### config.mk
export PLATFORM = ihp-sg13g2
export DESIGN_NAME = mem_port_arbiter_flat
export DESIGN_NICKNAME = d
export VERILOG_FILES = /design/src/rtl/mem_port_arbiter_if.sv /design/src/rtl/mem_port_arbiter.sv /design/src/flat_wrapper.sv
export SDC_FILE = /design/constraint.sdc
export NUM_CORES = 1
export LEC_CHECK = 0
export BUFFER_PORTS_ARGS = -buffer_cell sg13g2_buf_2
export CAP_MARGIN = 20
export CORE_UTILIZATION = 40
export DETAILED_ROUTE_END_ITERATION = 12
export PLACE_DENSITY = 0.67
export SETUP_SLACK_MARGIN = 0.5
export SYNTH_ARGS = -nofsm -noshare
export SYNTH_HDL_FRONTEND = slang
export SYNTH_SLANG_ARGS = --single-unit
export TNS_END_PERCENT = 5
### constraint.sdc
create_clock -name clk -period 1.25 [get_ports clk]
set_clock_uncertainty 0.1 [all_clocks]
set_input_delay 0.25 -clock clk [delete_from_list [all_inputs] [get_ports clk]]
set_output_delay 0.25 -clock clk [all_outputs]
set_load 0.03 [all_outputs]
### src/rtl/mem_port_arbiter_if.sv
// Bus bundle between the CPU/DMA requesters, the memory model and mem_port_arbiter.
// slave = arbiter view, master = requester/memory environment view.
interface mem_port_arbiter_if #(
  parameter int unsigned ADDR_W = 32,
  parameter int unsigned DATA_W = 32
);
  logic              cpu_req;
  logic              cpu_we;
  logic [ADDR_W-1:0] cpu_addr;
  logic [DATA_W-1:0] cpu_wdata;
  logic [DATA_W-1:0] cpu_rdata;
  logic              cpu_ack;
  logic              cpu_err;

  logic              dma_req;
  logic              dma_we;
  logic [ADDR_W-1:0] dma_addr;
  logic [DATA_W-1:0] dma_wdata;
  logic [DATA_W-1:0] dma_rdata;
  logic              dma_ack;
  logic              dma_err;

  logic              mem_read;
  logic              mem_write;
  logic [ADDR_W-1:0] mem_addr;
  logic [DATA_W-1:0] mem_wdata;
  logic [DATA_W-1:0] mem_rdata;
  logic              mem_ready;

  logic              grant;
  logic              busy;

  modport slave (
    input  cpu_req, cpu_we, cpu_addr, cpu_wdata,
    output cpu_rdata, cpu_ack, cpu_err,
    input  dma_req, dma_we, dma_addr, dma_wdata,
    output dma_rdata, dma_ack, dma_err,
    output mem_read, mem_write, mem_addr, mem_wdata,
    input  mem_rdata, mem_ready,
    output grant, busy
  );

  modport master (
    output cpu_req, cpu_we, cpu_addr, cpu_wdata,
    input  cpu_rdata, cpu_ack, cpu_err,
    output dma_req, dma_we, dma_addr, dma_wdata,
    input  dma_rdata, dma_ack, dma_err,
    input  mem_read, mem_write, mem_addr, mem_wdata,
    output mem_rdata, mem_ready,
    input  grant, busy
  );
endinterface

### src/rtl/mem_port_arbiter.sv
// Two-requester (CPU, DMA) arbiter for the unified memory; one access at a time, timeout on MAX_WAIT.
// Define ARB_ROUND_ROBIN_EN for alternating tie-break; default is fixed CPU priority.
module mem_port_arbiter #(
  parameter int unsigned ADDR_W   = 32,
  parameter int unsigned DATA_W   = 32,
  parameter int unsigned MAX_WAIT = 15
) (
  input logic               clk,
  input logic               reset,
  mem_port_arbiter_if.slave bus
);

  typedef enum logic [1:0] {
    IDLE   = 2'd0,
    ACCESS = 2'd1,
    RESP   = 2'd2
  } state_t;

  // Counter holds the number of completed ACCESS cycles; timeout fires on the MAX_WAIT-th.
  localparam logic [7:0] LAST_WAIT = 8'(MAX_WAIT - 1);

  state_t            state;
  logic [7:0]        wait_cnt;

  logic              pick_dma;
  logic              we_sel;
  logic [ADDR_W-1:0] addr_sel;
  logic [DATA_W-1:0] wdata_sel;
  logic              access_done;
  logic              resp_err;
  logic [DATA_W-1:0] resp_data;

`ifdef ARB_ROUND_ROBIN_EN
  logic              last_grant;
`endif

  always_comb begin
    pick_dma = 1'b0;
`ifdef ARB_ROUND_ROBIN_EN
    if (bus.cpu_req && bus.dma_req) begin
      pick_dma = ~last_grant;
    end else begin
      pick_dma = bus.dma_req;
    end
`else
    pick_dma = ~bus.cpu_req;
`endif
    we_sel    = pick_dma ? bus.dma_we    : bus.cpu_we;
    addr_sel  = pick_dma ? bus.dma_addr  : bus.cpu_addr;
    wdata_sel = pick_dma ? bus.dma_wdata : bus.cpu_wdata;
  end

  // mem_ready on the timeout cycle still counts as a successful access.
  always_comb begin
    access_done = bus.mem_ready || (wait_cnt == LAST_WAIT);
    resp_err    = ~bus.mem_ready;
    resp_data   = (bus.mem_ready && bus.mem_read) ? bus.mem_rdata : '0;
  end

  always_ff @(posedge clk or negedge reset) begin
    if (!reset) begin
      state         <= IDLE;
      wait_cnt      <= '0;
      bus.mem_read  <= 1'b0;
      bus.mem_write <= 1'b0;
      bus.mem_addr  <= '0;
      bus.mem_wdata <= '0;
      bus.cpu_ack   <= 1'b0;
      bus.cpu_err   <= 1'b0;
      bus.cpu_rdata <= '0;
      bus.dma_ack   <= 1'b0;
      bus.dma_err   <= 1'b0;
      bus.dma_rdata <= '0;
      bus.grant     <= 1'b0;
      bus.busy      <= 1'b0;
`ifdef ARB_ROUND_ROBIN_EN
      last_grant    <= 1'b1;
`endif
    end else begin
      case (state)
        IDLE: begin
          if (bus.cpu_req || bus.dma_req) begin
            state         <= ACCESS;
            wait_cnt      <= '0;
            bus.grant     <= pick_dma;
            bus.mem_addr  <= addr_sel;
            bus.mem_wdata <= wdata_sel;
            bus.mem_read  <= ~we_sel;
            bus.mem_write <= we_sel;
            bus.busy      <= 1'b1;
`ifdef ARB_ROUND_ROBIN_EN
            last_grant    <= pick_dma;
`endif
          end
        end

        ACCESS: begin
          wait_cnt <= wait_cnt + 8'd1;
          if (access_done) begin
            state         <= RESP;
            bus.mem_read  <= 1'b0;
            bus.mem_write <= 1'b0;
            if (bus.grant) begin
              bus.dma_ack   <= 1'b1;
              bus.dma_err   <= resp_err;
              bus.dma_rdata <= resp_data;
            end else begin
              bus.cpu_ack   <= 1'b1;
              bus.cpu_err   <= resp_err;
              bus.cpu_rdata <= resp_data;
            end
          end
        end

        RESP: begin
          state         <= IDLE;
          wait_cnt      <= '0;
          bus.busy      <= 1'b0;
          bus.cpu_ack   <= 1'b0;
          bus.cpu_err   <= 1'b0;
          bus.cpu_rdata <= '0;
          bus.dma_ack   <= 1'b0;
          bus.dma_err   <= 1'b0;
          bus.dma_rdata <= '0;
        end

        default: begin
          state         <= IDLE;
          wait_cnt      <= '0;
          bus.mem_read  <= 1'b0;
          bus.mem_write <= 1'b0;
          bus.busy      <= 1'b0;
        end
      endcase
    end
  end

endmodule

### src/flat_wrapper.sv
// flat-port wrapper written by rule: the top's interface ports become plain ports
module mem_port_arbiter_flat 
#(
  parameter int unsigned ADDR_W   = 32,
  parameter int unsigned DATA_W   = 32,
  parameter int unsigned MAX_WAIT = 15
)
  (clk, reset, bus_cpu_req, bus_cpu_we, bus_cpu_addr, bus_cpu_wdata, bus_cpu_rdata, bus_cpu_ack, bus_cpu_err, bus_dma_req, bus_dma_we, bus_dma_addr, bus_dma_wdata, bus_dma_rdata, bus_dma_ack, bus_dma_err, bus_mem_read, bus_mem_write, bus_mem_addr, bus_mem_wdata, bus_mem_rdata, bus_mem_ready, bus_grant, bus_busy);
  mem_port_arbiter_if #(.ADDR_W(ADDR_W), .DATA_W(DATA_W)) bus_i ();
  input logic clk;
  input logic reset;
  input wire logic [$bits(bus_i.cpu_req)-1:0] bus_cpu_req;
  input wire logic [$bits(bus_i.cpu_we)-1:0] bus_cpu_we;
  input wire logic [$bits(bus_i.cpu_addr)-1:0] bus_cpu_addr;
  input wire logic [$bits(bus_i.cpu_wdata)-1:0] bus_cpu_wdata;
  output wire logic [$bits(bus_i.cpu_rdata)-1:0] bus_cpu_rdata;
  output wire logic [$bits(bus_i.cpu_ack)-1:0] bus_cpu_ack;
  output wire logic [$bits(bus_i.cpu_err)-1:0] bus_cpu_err;
  input wire logic [$bits(bus_i.dma_req)-1:0] bus_dma_req;
  input wire logic [$bits(bus_i.dma_we)-1:0] bus_dma_we;
  input wire logic [$bits(bus_i.dma_addr)-1:0] bus_dma_addr;
  input wire logic [$bits(bus_i.dma_wdata)-1:0] bus_dma_wdata;
  output wire logic [$bits(bus_i.dma_rdata)-1:0] bus_dma_rdata;
  output wire logic [$bits(bus_i.dma_ack)-1:0] bus_dma_ack;
  output wire logic [$bits(bus_i.dma_err)-1:0] bus_dma_err;
  output wire logic [$bits(bus_i.mem_read)-1:0] bus_mem_read;
  output wire logic [$bits(bus_i.mem_write)-1:0] bus_mem_write;
  output wire logic [$bits(bus_i.mem_addr)-1:0] bus_mem_addr;
  output wire logic [$bits(bus_i.mem_wdata)-1:0] bus_mem_wdata;
  input wire logic [$bits(bus_i.mem_rdata)-1:0] bus_mem_rdata;
  input wire logic [$bits(bus_i.mem_ready)-1:0] bus_mem_ready;
  output wire logic [$bits(bus_i.grant)-1:0] bus_grant;
  output wire logic [$bits(bus_i.busy)-1:0] bus_busy;
  assign bus_i.cpu_req = bus_cpu_req;
  assign bus_i.cpu_we = bus_cpu_we;
  assign bus_i.cpu_addr = bus_cpu_addr;
  assign bus_i.cpu_wdata = bus_cpu_wdata;
  assign bus_cpu_rdata = bus_i.cpu_rdata;
  assign bus_cpu_ack = bus_i.cpu_ack;
  assign bus_cpu_err = bus_i.cpu_err;
  assign bus_i.dma_req = bus_dma_req;
  assign bus_i.dma_we = bus_dma_we;
  assign bus_i.dma_addr = bus_dma_addr;
  assign bus_i.dma_wdata = bus_dma_wdata;
  assign bus_dma_rdata = bus_i.dma_rdata;
  assign bus_dma_ack = bus_i.dma_ack;
  assign bus_dma_err = bus_i.dma_err;
  assign bus_mem_read = bus_i.mem_read;
  assign bus_mem_write = bus_i.mem_write;
  assign bus_mem_addr = bus_i.mem_addr;
  assign bus_mem_wdata = bus_i.mem_wdata;
  assign bus_i.mem_rdata = bus_mem_rdata;
  assign bus_i.mem_ready = bus_mem_ready;
  assign bus_grant = bus_i.grant;
  assign bus_busy = bus_i.busy;
  mem_port_arbiter #(.ADDR_W(ADDR_W), .DATA_W(DATA_W), .MAX_WAIT(MAX_WAIT)) u_core (.clk(clk), .reset(reset), .bus(bus_i));
endmodule
==> results.ini, run 1 <==
[timing]
max_slew_margin_pct = 92.5
setup_viol = 0
fmax_mhz = 848
drv_fanout = 1
worstMarginPinSlew_ps = 187
worst_slack_ps = 70.2
rsz0062_at_grt = yes
layout_min_cycle_time_ps = 1180
fin_crit_sh_pct = 94.4
hold_viol = 0
slew_violations = 0

[power_and_ir_drop]
p_int_uw = 16400
leakagePower_uw = 0.955
p_seq_share_pct = 41.9
power.total_uw = 23200
swShare_pct = 29.5
p_comb_share_pct = 34.5
switching_power_uw = 6840
p_clk_share_pct = 23.5
powerDensity_nw_per_um2 = 1190
irDropWorstVdd_mv = 13.3

[floorplan]
row_count = 47
nWellTaps = 0
design.core.area_sq_um = 31800
start_util_pct = 40.4
fp.dieArea_sq_um = 45900
fp.dieH_um = 214
die_w_um = 214
ios = 303

[clock_tree]
clk_path_buf_depth = 3
cts_root_buf = buf_8
cts_buffers = 49
worstSkewPairLatency_ps = 360
cts_tree = built
clk_pin_slew_ps = 30
h-tree-depth = 5
numClockSinks = 146

[place]
place_congestion = 0.642
placed_cell_area_sq_um = 16100
io_buffers = 302
pre_cts_slack_ps = -244
detailed_place_hpwl_um = 26400

[yosys]
synth-simple-area-share_pct = 19.9
ys_ff_latch = 146
synth-xor-area-share_pct = 0
synthCells = 747
yosysSeqAreaShare_pct = 55.6
synth_fp_nets = 914
synth_compound_area_share_pct = 16.3
ys_types = 30
synth_area_sq_um = 12900
synthMuxAreaShare_pct = 0
syn_area_per_cell_sq_um = 17.2
ys_warn_count = 1
synth_comb_area_leader = simple AND/OR/NAND/NOR gates

[routing]
dr_wl_metal3_um = 17200
drt-total-wl_um = 34500
drtPass1Iterations = 4
wl_metal4_um = 500
drtAntennaViolNets = 0
wl_metal2_um = 16800
wire_per_inst_um = 27.0
drtIter0Drc = 288
num_vias = 6963
post_drt_via_cell_ratio = 5.46
drc_errors = 0

[setup_path]
crit_type = reg -> reg
endpoint_kind = flip-flop
cp.required_ps = 1390
start_kind = flip-flop
cp.arrival_ps = 1320
cp_max_fo = 6

[finish]
area_growth_pct = 51.6
final_nets = 1430
fillers = 1596
layout-drive-gt1-share_pct = 37.6
final_area_sq_um = 19500
diodes = 0

[global_routing]
gr-total-overflow = 0
antenna_found_initial = 0
grt_pass1_wl_um = 50700
grt_max_degree = 17
grt_pass1_vias = 7283
gr-usage-all-layers_pct = 9.66

[min_path]
hold_class = in -> reg

[flow_run]
cap_violations = 0

[run_status]
failed_checks = fanout limit
status = finished, violations left

power groups by stage:
stage	registers (uW)	logic (uW)	clock network, uW
3_3_place_gp	9730	6650	0
6_report	9740	8010	5470
5_1_grt	9880	8550	5740
3_5_place_dp	9740	6760	0
2_1_floorplan	11300	2670	0
4_1_cts	9730	7670	5530
synthesized netlist by cell type, drive strengths merged:
master | number | area [sq um]
nor2b | 72 | 657
and4 | 2 | 29.0
o21ai | 79 | 717
buf | 68 | 1040
inv | 2 | 12.7
nand3b | 1 | 12.7
nand2b | 5 | 50.8
nor3 | 4 | 36.3
a21oi | 139 | 1270
nand4 | 3 | 32.7
and2 | 3 | 29.0
nor4 | 1 | 21.8
dfrbpq | 146 | 7150
a21o | 8 | 102
a22oi | 1 | 10.8
or2 | 1 | 9.07
nand2 | 70 | 508
nand3 | 70 | 635
nor2 | 71 | 530
and3 | 1 | 12.7
layer usage:
layer,GRT usage [%],share of wire [%]
Metal5,0,0
Metal4,0,1.4
Metal3,17.2,50
Metal2,21.8,49
metrics by stage:
step | setup TNS, ps | utilization [%] | std cells | hold slack [ps]
finish | 0 | 61.3 | 1275 | 16.2
global route | -6.55 | 61.3 | 1275 | 1.22
CTS | 0 | 60.4 | 1268 | 0.250
detailed placement | -1350 | 50.6 | 1135 | 187
global placement | 0 | 50.5 | 1131 | 185
floorplan | 0 | - | 747 | 191
final timing paths:
check                                            start                              endpoint  slack [ps]  cells past startpoint
min reg2reg                u_core.bus.busy$_DFFE_PN0P_           u_core.bus.busy$_DFFE_PN0P_         190                      2
max reg2reg                u_core.state[0]$_DFFE_PN0P_  u_core.bus.dma_rdata[20]$_DFFE_PN0P_          70                      7
max                        u_core.state[0]$_DFFE_PN0P_  u_core.bus.dma_rdata[20]$_DFFE_PN0P_          70                      7
min                                   bus_cpu_wdata[8]   u_core.bus.mem_wdata[8]$_DFFE_PN0P_          20                      3
min in group asynchronous                        reset  u_core.bus.dma_rdata[21]$_DFFE_PN0P_         200                      2
max in group asynchronous                        reset   u_core.bus.dma_rdata[0]$_DFFE_PN0P_         550                      3
worst max-delay path, cell delays in order (launching register included):
cell and delay (ps):
dfrbpq_2 200, nand2b_2 100, and3_2 220, buf_8 120
buf_1 80, buf_1 90, nand3_1 110, o21ai_1 50
layout by cell type (no fill, tap or decap):
master,netlist,layout
a21o_1,8,8
a21oi_1,137,133
a21oi_2,2,6
a22oi_1,1,1
and2_1,2,2
and2_2,1,1
and3_2,1,1
and4_1,2,2
buf_1,14,85
buf_16,2,29
buf_2,22,346
buf_4,7,7
buf_8,23,65
dfrbpq_1,146,141
dfrbpq_2,0,5
dlygate4sd3_1,0,50
inv_1,1,15
inv_2,1,1
nand2_1,70,70
nand2b_1,4,3
nand2b_2,1,2
nand3_1,70,70
nand3b_1,1,1
nand4_1,3,3
nor2_1,67,59
nor2_2,4,12
nor2b_1,71,69
nor2b_2,1,3
nor3_1,4,4
nor4_2,1,1
o21ai_1,79,79
or2_1,1,1
layout make-up:
| type | instances | area [sq um] | share of cell area [%] |
|---|---|---|---|
| Clock buffer | 49 | 1500 | 7.71 |
| Clock inverter | 14 | 76.2 | 0.391 |
| Inverter | 2 | 12.7 | 0.0651 |
| Multi-Input combinational cell | 531 | 4730 | 24.2 |
| Sequential cell | 146 | 7160 | 36.7 |
| Timing Repair Buffer | 533 | 6020 | 30.9 |
flip-flops by register name, indices dropped and copies added, names as in the netlist, 2 cells and up:
register              flops
u_core.bus.cpu_rdata     32
u_core.bus.mem_addr      32
u_core.state              2
u_core.wait_cnt           8
u_core.bus.mem_wdata     32
u_core.bus.dma_rdata     32
repair_timing:
| item | in CTS | in global routing |
|---|---|---|
| endpoints found under the hold margin | 79 | 2 |
| setup endpoints to repair | 282 | 284 |
| pin swaps | 14 | 8 |
| hold buffers | 48 | 2 |
| resized for setup | 72 | 29 |
| setup buffers | 22 | 5 |
logic make-up (layout without fill, tap and decap cells):
family	Yosys count	after routing
simple gates	304	304
compound gates	227	227
flops	146	146
buf+inv	70	598
(Power assumes the default switching activity.)
==> run 2: changes to the inputs <==
--- a/config.mk
+++ b/config.mk
@@ -10,7 +10,6 @@
 export CORE_UTILIZATION = 40
 export DETAILED_ROUTE_END_ITERATION = 12
 export PLACE_DENSITY = 0.67
-export SETUP_SLACK_MARGIN = 0.5
 export SYNTH_ARGS = -nofsm -noshare
 export SYNTH_HDL_FRONTEND = slang
 export SYNTH_SLANG_ARGS = --single-unit
==> run 2 against run 1 <==
Effect of this change:
- routed wire length fell by 0.91%
- critical path type unchanged
- the run still ends with fanout limit unresolved
- power decreased by 4.0%
- hold slack better by 2.3 ps
- critical endpoint is now u_core.bus.dma_rdata[5]$_DFFE_PN0P_
- non-clock buffer count shrank 12
- final cell count is 0.94% lower
==> results.ini, run 2 (synthesized netlist as in run 1, its figures left out) <==
[floorplan]
fp.dieArea_sq_um = 45900
die_w_um = 214
design.core.area_sq_um = 31800
ios = 303
row_count = 47
start_util_pct = 40.4
nWellTaps = 0
fp.dieH_um = 214

[setup_path]
slowest_stage = nand4_1
start_kind = flip-flop
max_stage_delay_ps = 180
crit_type = reg -> reg
cp_num_buf_inv = 3
endpoint_kind = flip-flop
cp.required_ps = 1390
crit_family = buffers and inverters
cp_max_fo = 8
crit_path_cell_trace = and2_2 -> nand4_1 -> buf_1 -> a21oi_2 -> buf_8 -> buf_1 -> o21ai_1
path_common_cell = buf_1
cp.arrival_ps = 1320

[finish]
final_nets = 1418
fillers = 1665
utilization_pct = 59.6
multiInputGateArea_sq_um = 4670
diodes = 0
area_growth_pct = 47.3
register_area_sq_um = 7160
final_cell_mix = 337 x buf_2, 144 x dfrbpq_1, 137 x a21oi_1
layout_commonest_cell = buf_2
final_area_sq_um = 18900
final_cells = 1263
layout-drive-gt1-share_pct = 34.9

[clock_tree]
cts_tree = built
cts_root_buf = buf_8
cts_buffers = 49
clk_pin_slew_ps = 30
h-tree-depth = 5
worstSkewPairLatency_ps = 360
clk_path_buf_depth = 3
numClockSinks = 146

[global_routing]
antenna_found_initial = 0
grt_pass1_vias = 7180
grt_max_degree = 17
gr-usage-all-layers_pct = 9.65
gr-total-overflow = 0
grt_pass1_wl_um = 50400

[routing]
drc_errors = 0
drtPass1Iterations = 4
drt-total-wl_um = 34200
drtAntennaViolNets = 0
num_vias = 6918
post_drt_via_cell_ratio = 5.48
wire_per_inst_um = 27.1
drtIter0Drc = 298

[run_status]
failed_checks = fanout limit
status = finished, violations left

[timing]
rsz0062_at_grt = no
fmax_mhz = 848
hold_viol = 0
layout_min_cycle_time_ps = 1180
drv_fanout = 1
max_slew_margin_pct = 88.1
setup_tns_ps = 0
slew_violations = 0
worstMarginPinSlew_ps = 299
fin_crit_sh_pct = 94.3
setup_viol = 0

[flow_run]
cap_violations = 0

[power_and_ir_drop]
irDropWorstVdd_mv = 21.8
p_int_uw = 15600
p_seq_share_pct = 43.7
swShare_pct = 29.9
power.total_uw = 22300
switching_power_uw = 6660
leakagePower_uw = 0.969
p_clk_share_pct = 24.7
p_comb_share_pct = 31.6
powerDensity_nw_per_um2 = 1180

[place]
placed_cells = 1134
placed_cell_area_sq_um = 16300
io_buffers = 302
place_congestion = 0.619
detailed_place_hpwl_um = 26300

[min_path]
hold_class = in -> reg

run 2: worst min-delay path, cell delays in order:
cell and delay [ps]:
buf_2 60, a21oi_1 80, a21oi_1 60
run 2: worst paths after layout:
check,from,depth (start not counted),end,slack (ps)
min,bus_cpu_wdata[6],3,u_core.bus.mem_wdata[6]$_DFFE_PN0P_,20
min in group asynchronous,reset,1,u_core.bus.mem_addr[7]$_DFFE_PN0P_,30
max in group asynchronous,reset,3,u_core.bus.dma_rdata[23]$_DFFE_PN0P_,620
max reg2reg,u_core.wait_cnt[3]$_DFFE_PN0P_,7,u_core.bus.dma_rdata[5]$_DFFE_PN0P_,70
max,u_core.wait_cnt[3]$_DFFE_PN0P_,7,u_core.bus.dma_rdata[5]$_DFFE_PN0P_,70
min reg2reg,u_core.bus.dma_rdata[7]$_DFFE_PN0P_,2,u_core.bus.dma_rdata[7]$_DFFE_PN0P_,190
run 2: metal layers:
metal   wire length (um)  GRT usage (%)
Metal2             16600           21.7
Metal3             17000           17.3
Metal4               505         0.0288
Metal5                 0              0
run 2: cell type report:
type                            count  share of cell area [%]
Inverter                            2                  0.0670
Timing Repair Buffer              521                    29.2
Clock inverter                     14                   0.402
Sequential cell                   146                    37.8
Clock buffer                       49                    7.94
Multi-Input combinational cell    531                    24.7
run 2: through the flow:
step / worst slack (ps) / hold WS [ps]
finish: 71.3 / 18.5
global route: 0.385 / 5.56
CTS: 9.65 / 0.980
detailed placement: -66.8 / 185
global placement: 3.54 / 181
floorplan: 93.8 / 191
run 2: power groups by stage:
| stage | clock network (uW) | logic (uW) | registers, uW |
|---|---|---|---|
| 6_report | 5500 | 7050 | 9730 |
| 5_1_grt | 5770 | 7580 | 9910 |
| 4_1_cts | 5550 | 6940 | 9730 |
| 3_5_place_dp | 0 | 6790 | 9760 |
| 3_3_place_gp | 0 | 6670 | 9750 |
| 2_1_floorplan | 0 | 2630 | 11300 |
run 2: repair_timing:
action / in CTS / in global routing
setup buffers: 1 / 5
pin swaps: 1 / 4
setup endpoints to repair: 14 / 108
hold buffers: 59 / 1
gates resized for setup: 1 / 12
hold endpoints to repair: 90 / 1
==> run 3: changes to the inputs <==
--- a/config.mk
+++ b/config.mk
@@ -9,7 +9,7 @@
 export CAP_MARGIN = 20
 export CORE_UTILIZATION = 40
 export DETAILED_ROUTE_END_ITERATION = 12
-export PLACE_DENSITY = 0.67
+export PLACE_DENSITY_LB_ADDON = 0.3
 export SYNTH_ARGS = -nofsm -noshare
 export SYNTH_HDL_FRONTEND = slang
 export SYNTH_SLANG_ARGS = --single-unit
==> run 3 against run 2 <==
Effect of this change:
- the run still ends with fanout limit unresolved
- critical path type is now reg -> out
- critical path depth shrank 5
- count of clock-buffer cells in the layout unchanged
- fmax is 0.71% lower
- sequential share of layout area is 0.43 points higher
- power decreased by 1.3%
- non-clock buffer count shrank 8
- die area did not move
- largest cell class unchanged
- final cell count down 0.63%
- final area is 1.2% lower
- core utilization fell by 0.70 points
==> results.ini, run 3 (synthesized netlist as in run 1, its figures left out) <==
[finish]
layout_commonest_cell = buf_2
final_cells = 1255
final_nets = 1410
utilization_pct = 58.9
final_cell_mix = 331 x buf_2, 146 x dfrbpq_1, 137 x a21oi_1
area_growth_pct = 45.6
diodes = 0
layout-drive-gt1-share_pct = 33.8
fillers = 1634

[clock_tree]
clk_path_buf_depth = 3
cts_buffers = 49
clk_pin_slew_ps = 30
numClockSinks = 146
cts_root_buf = buf_8
cts_tree = built
h-tree-depth = 5
worstSkewPairLatency_ps = 370
cts_setup_buffers = 0

[routing]
wl_metal2_um = 16400
drtPass1Iterations = 4
drtAntennaViolNets = 0
wire_per_inst_um = 26.6
drc_errors = 0
wl_metal4_um = 411
drt-total-wl_um = 33400
drtIter0Drc = 250
num_vias = 6766
post_drt_via_cell_ratio = 5.39
dr_wl_metal3_um = 16600

[power_and_ir_drop]
leakagePower_uw = 0.989
irDropWorstVdd_mv = 12.8
powerDensity_nw_per_um2 = 1170

[global_routing]
grt_pass1_wl_um = 50200
grt_max_degree = 17
gr-total-overflow = 0
antenna_found_initial = 0
grt_pass1_vias = 7244
gr-usage-all-layers_pct = 9.57

[floorplan]
start_util_pct = 40.4
row_count = 47
design.core.area_sq_um = 31800
fp.dieH_um = 214
die_w_um = 214
fp.dieArea_sq_um = 45900
nWellTaps = 0
ios = 303

[place]
placed_cells = 1130
detailed_place_hpwl_um = 25900
io_buffers = 302
place_congestion = 0.622
pre_cts_slack_ps = -50.6

[run_status]
failed_checks = fanout limit
status = finished, violations left

[flow_run]
cap_violations = 0

[timing]
max_slew_margin_pct = 90.9
setup_tns_ps = 0
setup_viol = 0
fin_crit_sh_pct = 95.0
rsz0062_at_grt = yes
slew_violations = 0
drv_fanout = 1
layout_min_cycle_time_ps = 1190
hold_viol = 0
worstMarginPinSlew_ps = 228
worst_slack_ps = 62.9
fmax_mhz = 842

[setup_path]
crit_path_cell_trace = buf_8 -> buf_2
cp.required_ps = 900
max_stage_delay_ps = 250
cp.arrival_ps = 840
start_kind = flip-flop
crit_type = reg -> out
endpoint_kind = output port
slowest_stage = dfrbpq_1
cp_max_fo = 6

[min_path]
hold_class = in -> reg

[run 3: cell count changes in the layout (fill, tap and decap cells not counted), sizes merged]
cell / before / now
buf: 510 / 500
dlygate4sd3: 60 / 62
[run 3: timing repair]
action | CTS | global route
endpoints found under the setup margin | 1 | 24
resized for setup | 1 | 6
hold buffers | 59 | 3
endpoints found under the hold margin | 91 | 3
[run 3: cell type report]
cell class | count | area [sq um] | area share, %
inverter | 2 | 12.7 | 0.0678
clock buffer | 49 | 1500 | 8.03
clock inverter | 14 | 76.2 | 0.407
sequential | 146 | 7150 | 38.2
multi-input combinational | 531 | 4670 | 24.9
timing repair buffer | 513 | 5310 | 28.4
[run 3: worst paths after layout]
path	from	to	slack (ps)	cells after the start
setup / recovery	u_core.bus.grant$_DFFE_PN0P_	bus_grant	60	2
hold / removal	bus_cpu_wdata[6]	u_core.bus.mem_wdata[6]$_DFFE_PN0P_	10	3
setup reg to reg	u_core.wait_cnt[1]$_DFFE_PN0P_	u_core.wait_cnt[7]$_DFFE_PN0P_	80	5
hold reg to reg	u_core.bus.busy$_DFFE_PN0P_	u_core.bus.busy$_DFFE_PN0P_	190	2
max in group asynchronous	reset	u_core.bus.cpu_rdata[3]$_DFFE_PN0P_	580	3
min in group asynchronous	reset	u_core.bus.dma_rdata[28]$_DFFE_PN0P_	180	2
[run 3: layer usage]
metal	global-route usage, %	up-vias	part of all wire [%]
Metal5	0	-	0
Metal4	0.0385	0	1.2
Metal3	16.8	80	50
Metal2	21.9	3016	49
Metal1	-	3670	-
[run 3: critical path, delay by kind of cell (launching register included)]
kind     cells  cell delay, ps
buf+inv      2             220
flops        1             250
[run 3: power breakdown]
part           internal [uW]  total, uW  switching, uW
registers               9010       9710            698
logic                   2600       6820           4220
clock network           3820       5480           1660
total                  15400      22000           6570
[run 3: metrics by stage]
stage | instance area (sq um) | power, uW | hold WS, ps
6_report | 18700 | 22000 | 14.4
5_1_grt | 18700 | 23000 | 0.100
2_1_floorplan | 12900 | 13900 | 191
3_5_place_dp | 16100 | 16400 | 186
4_1_cts | 18700 | 22100 | 0.305
3_3_place_gp | 16100 | 16400 | 183
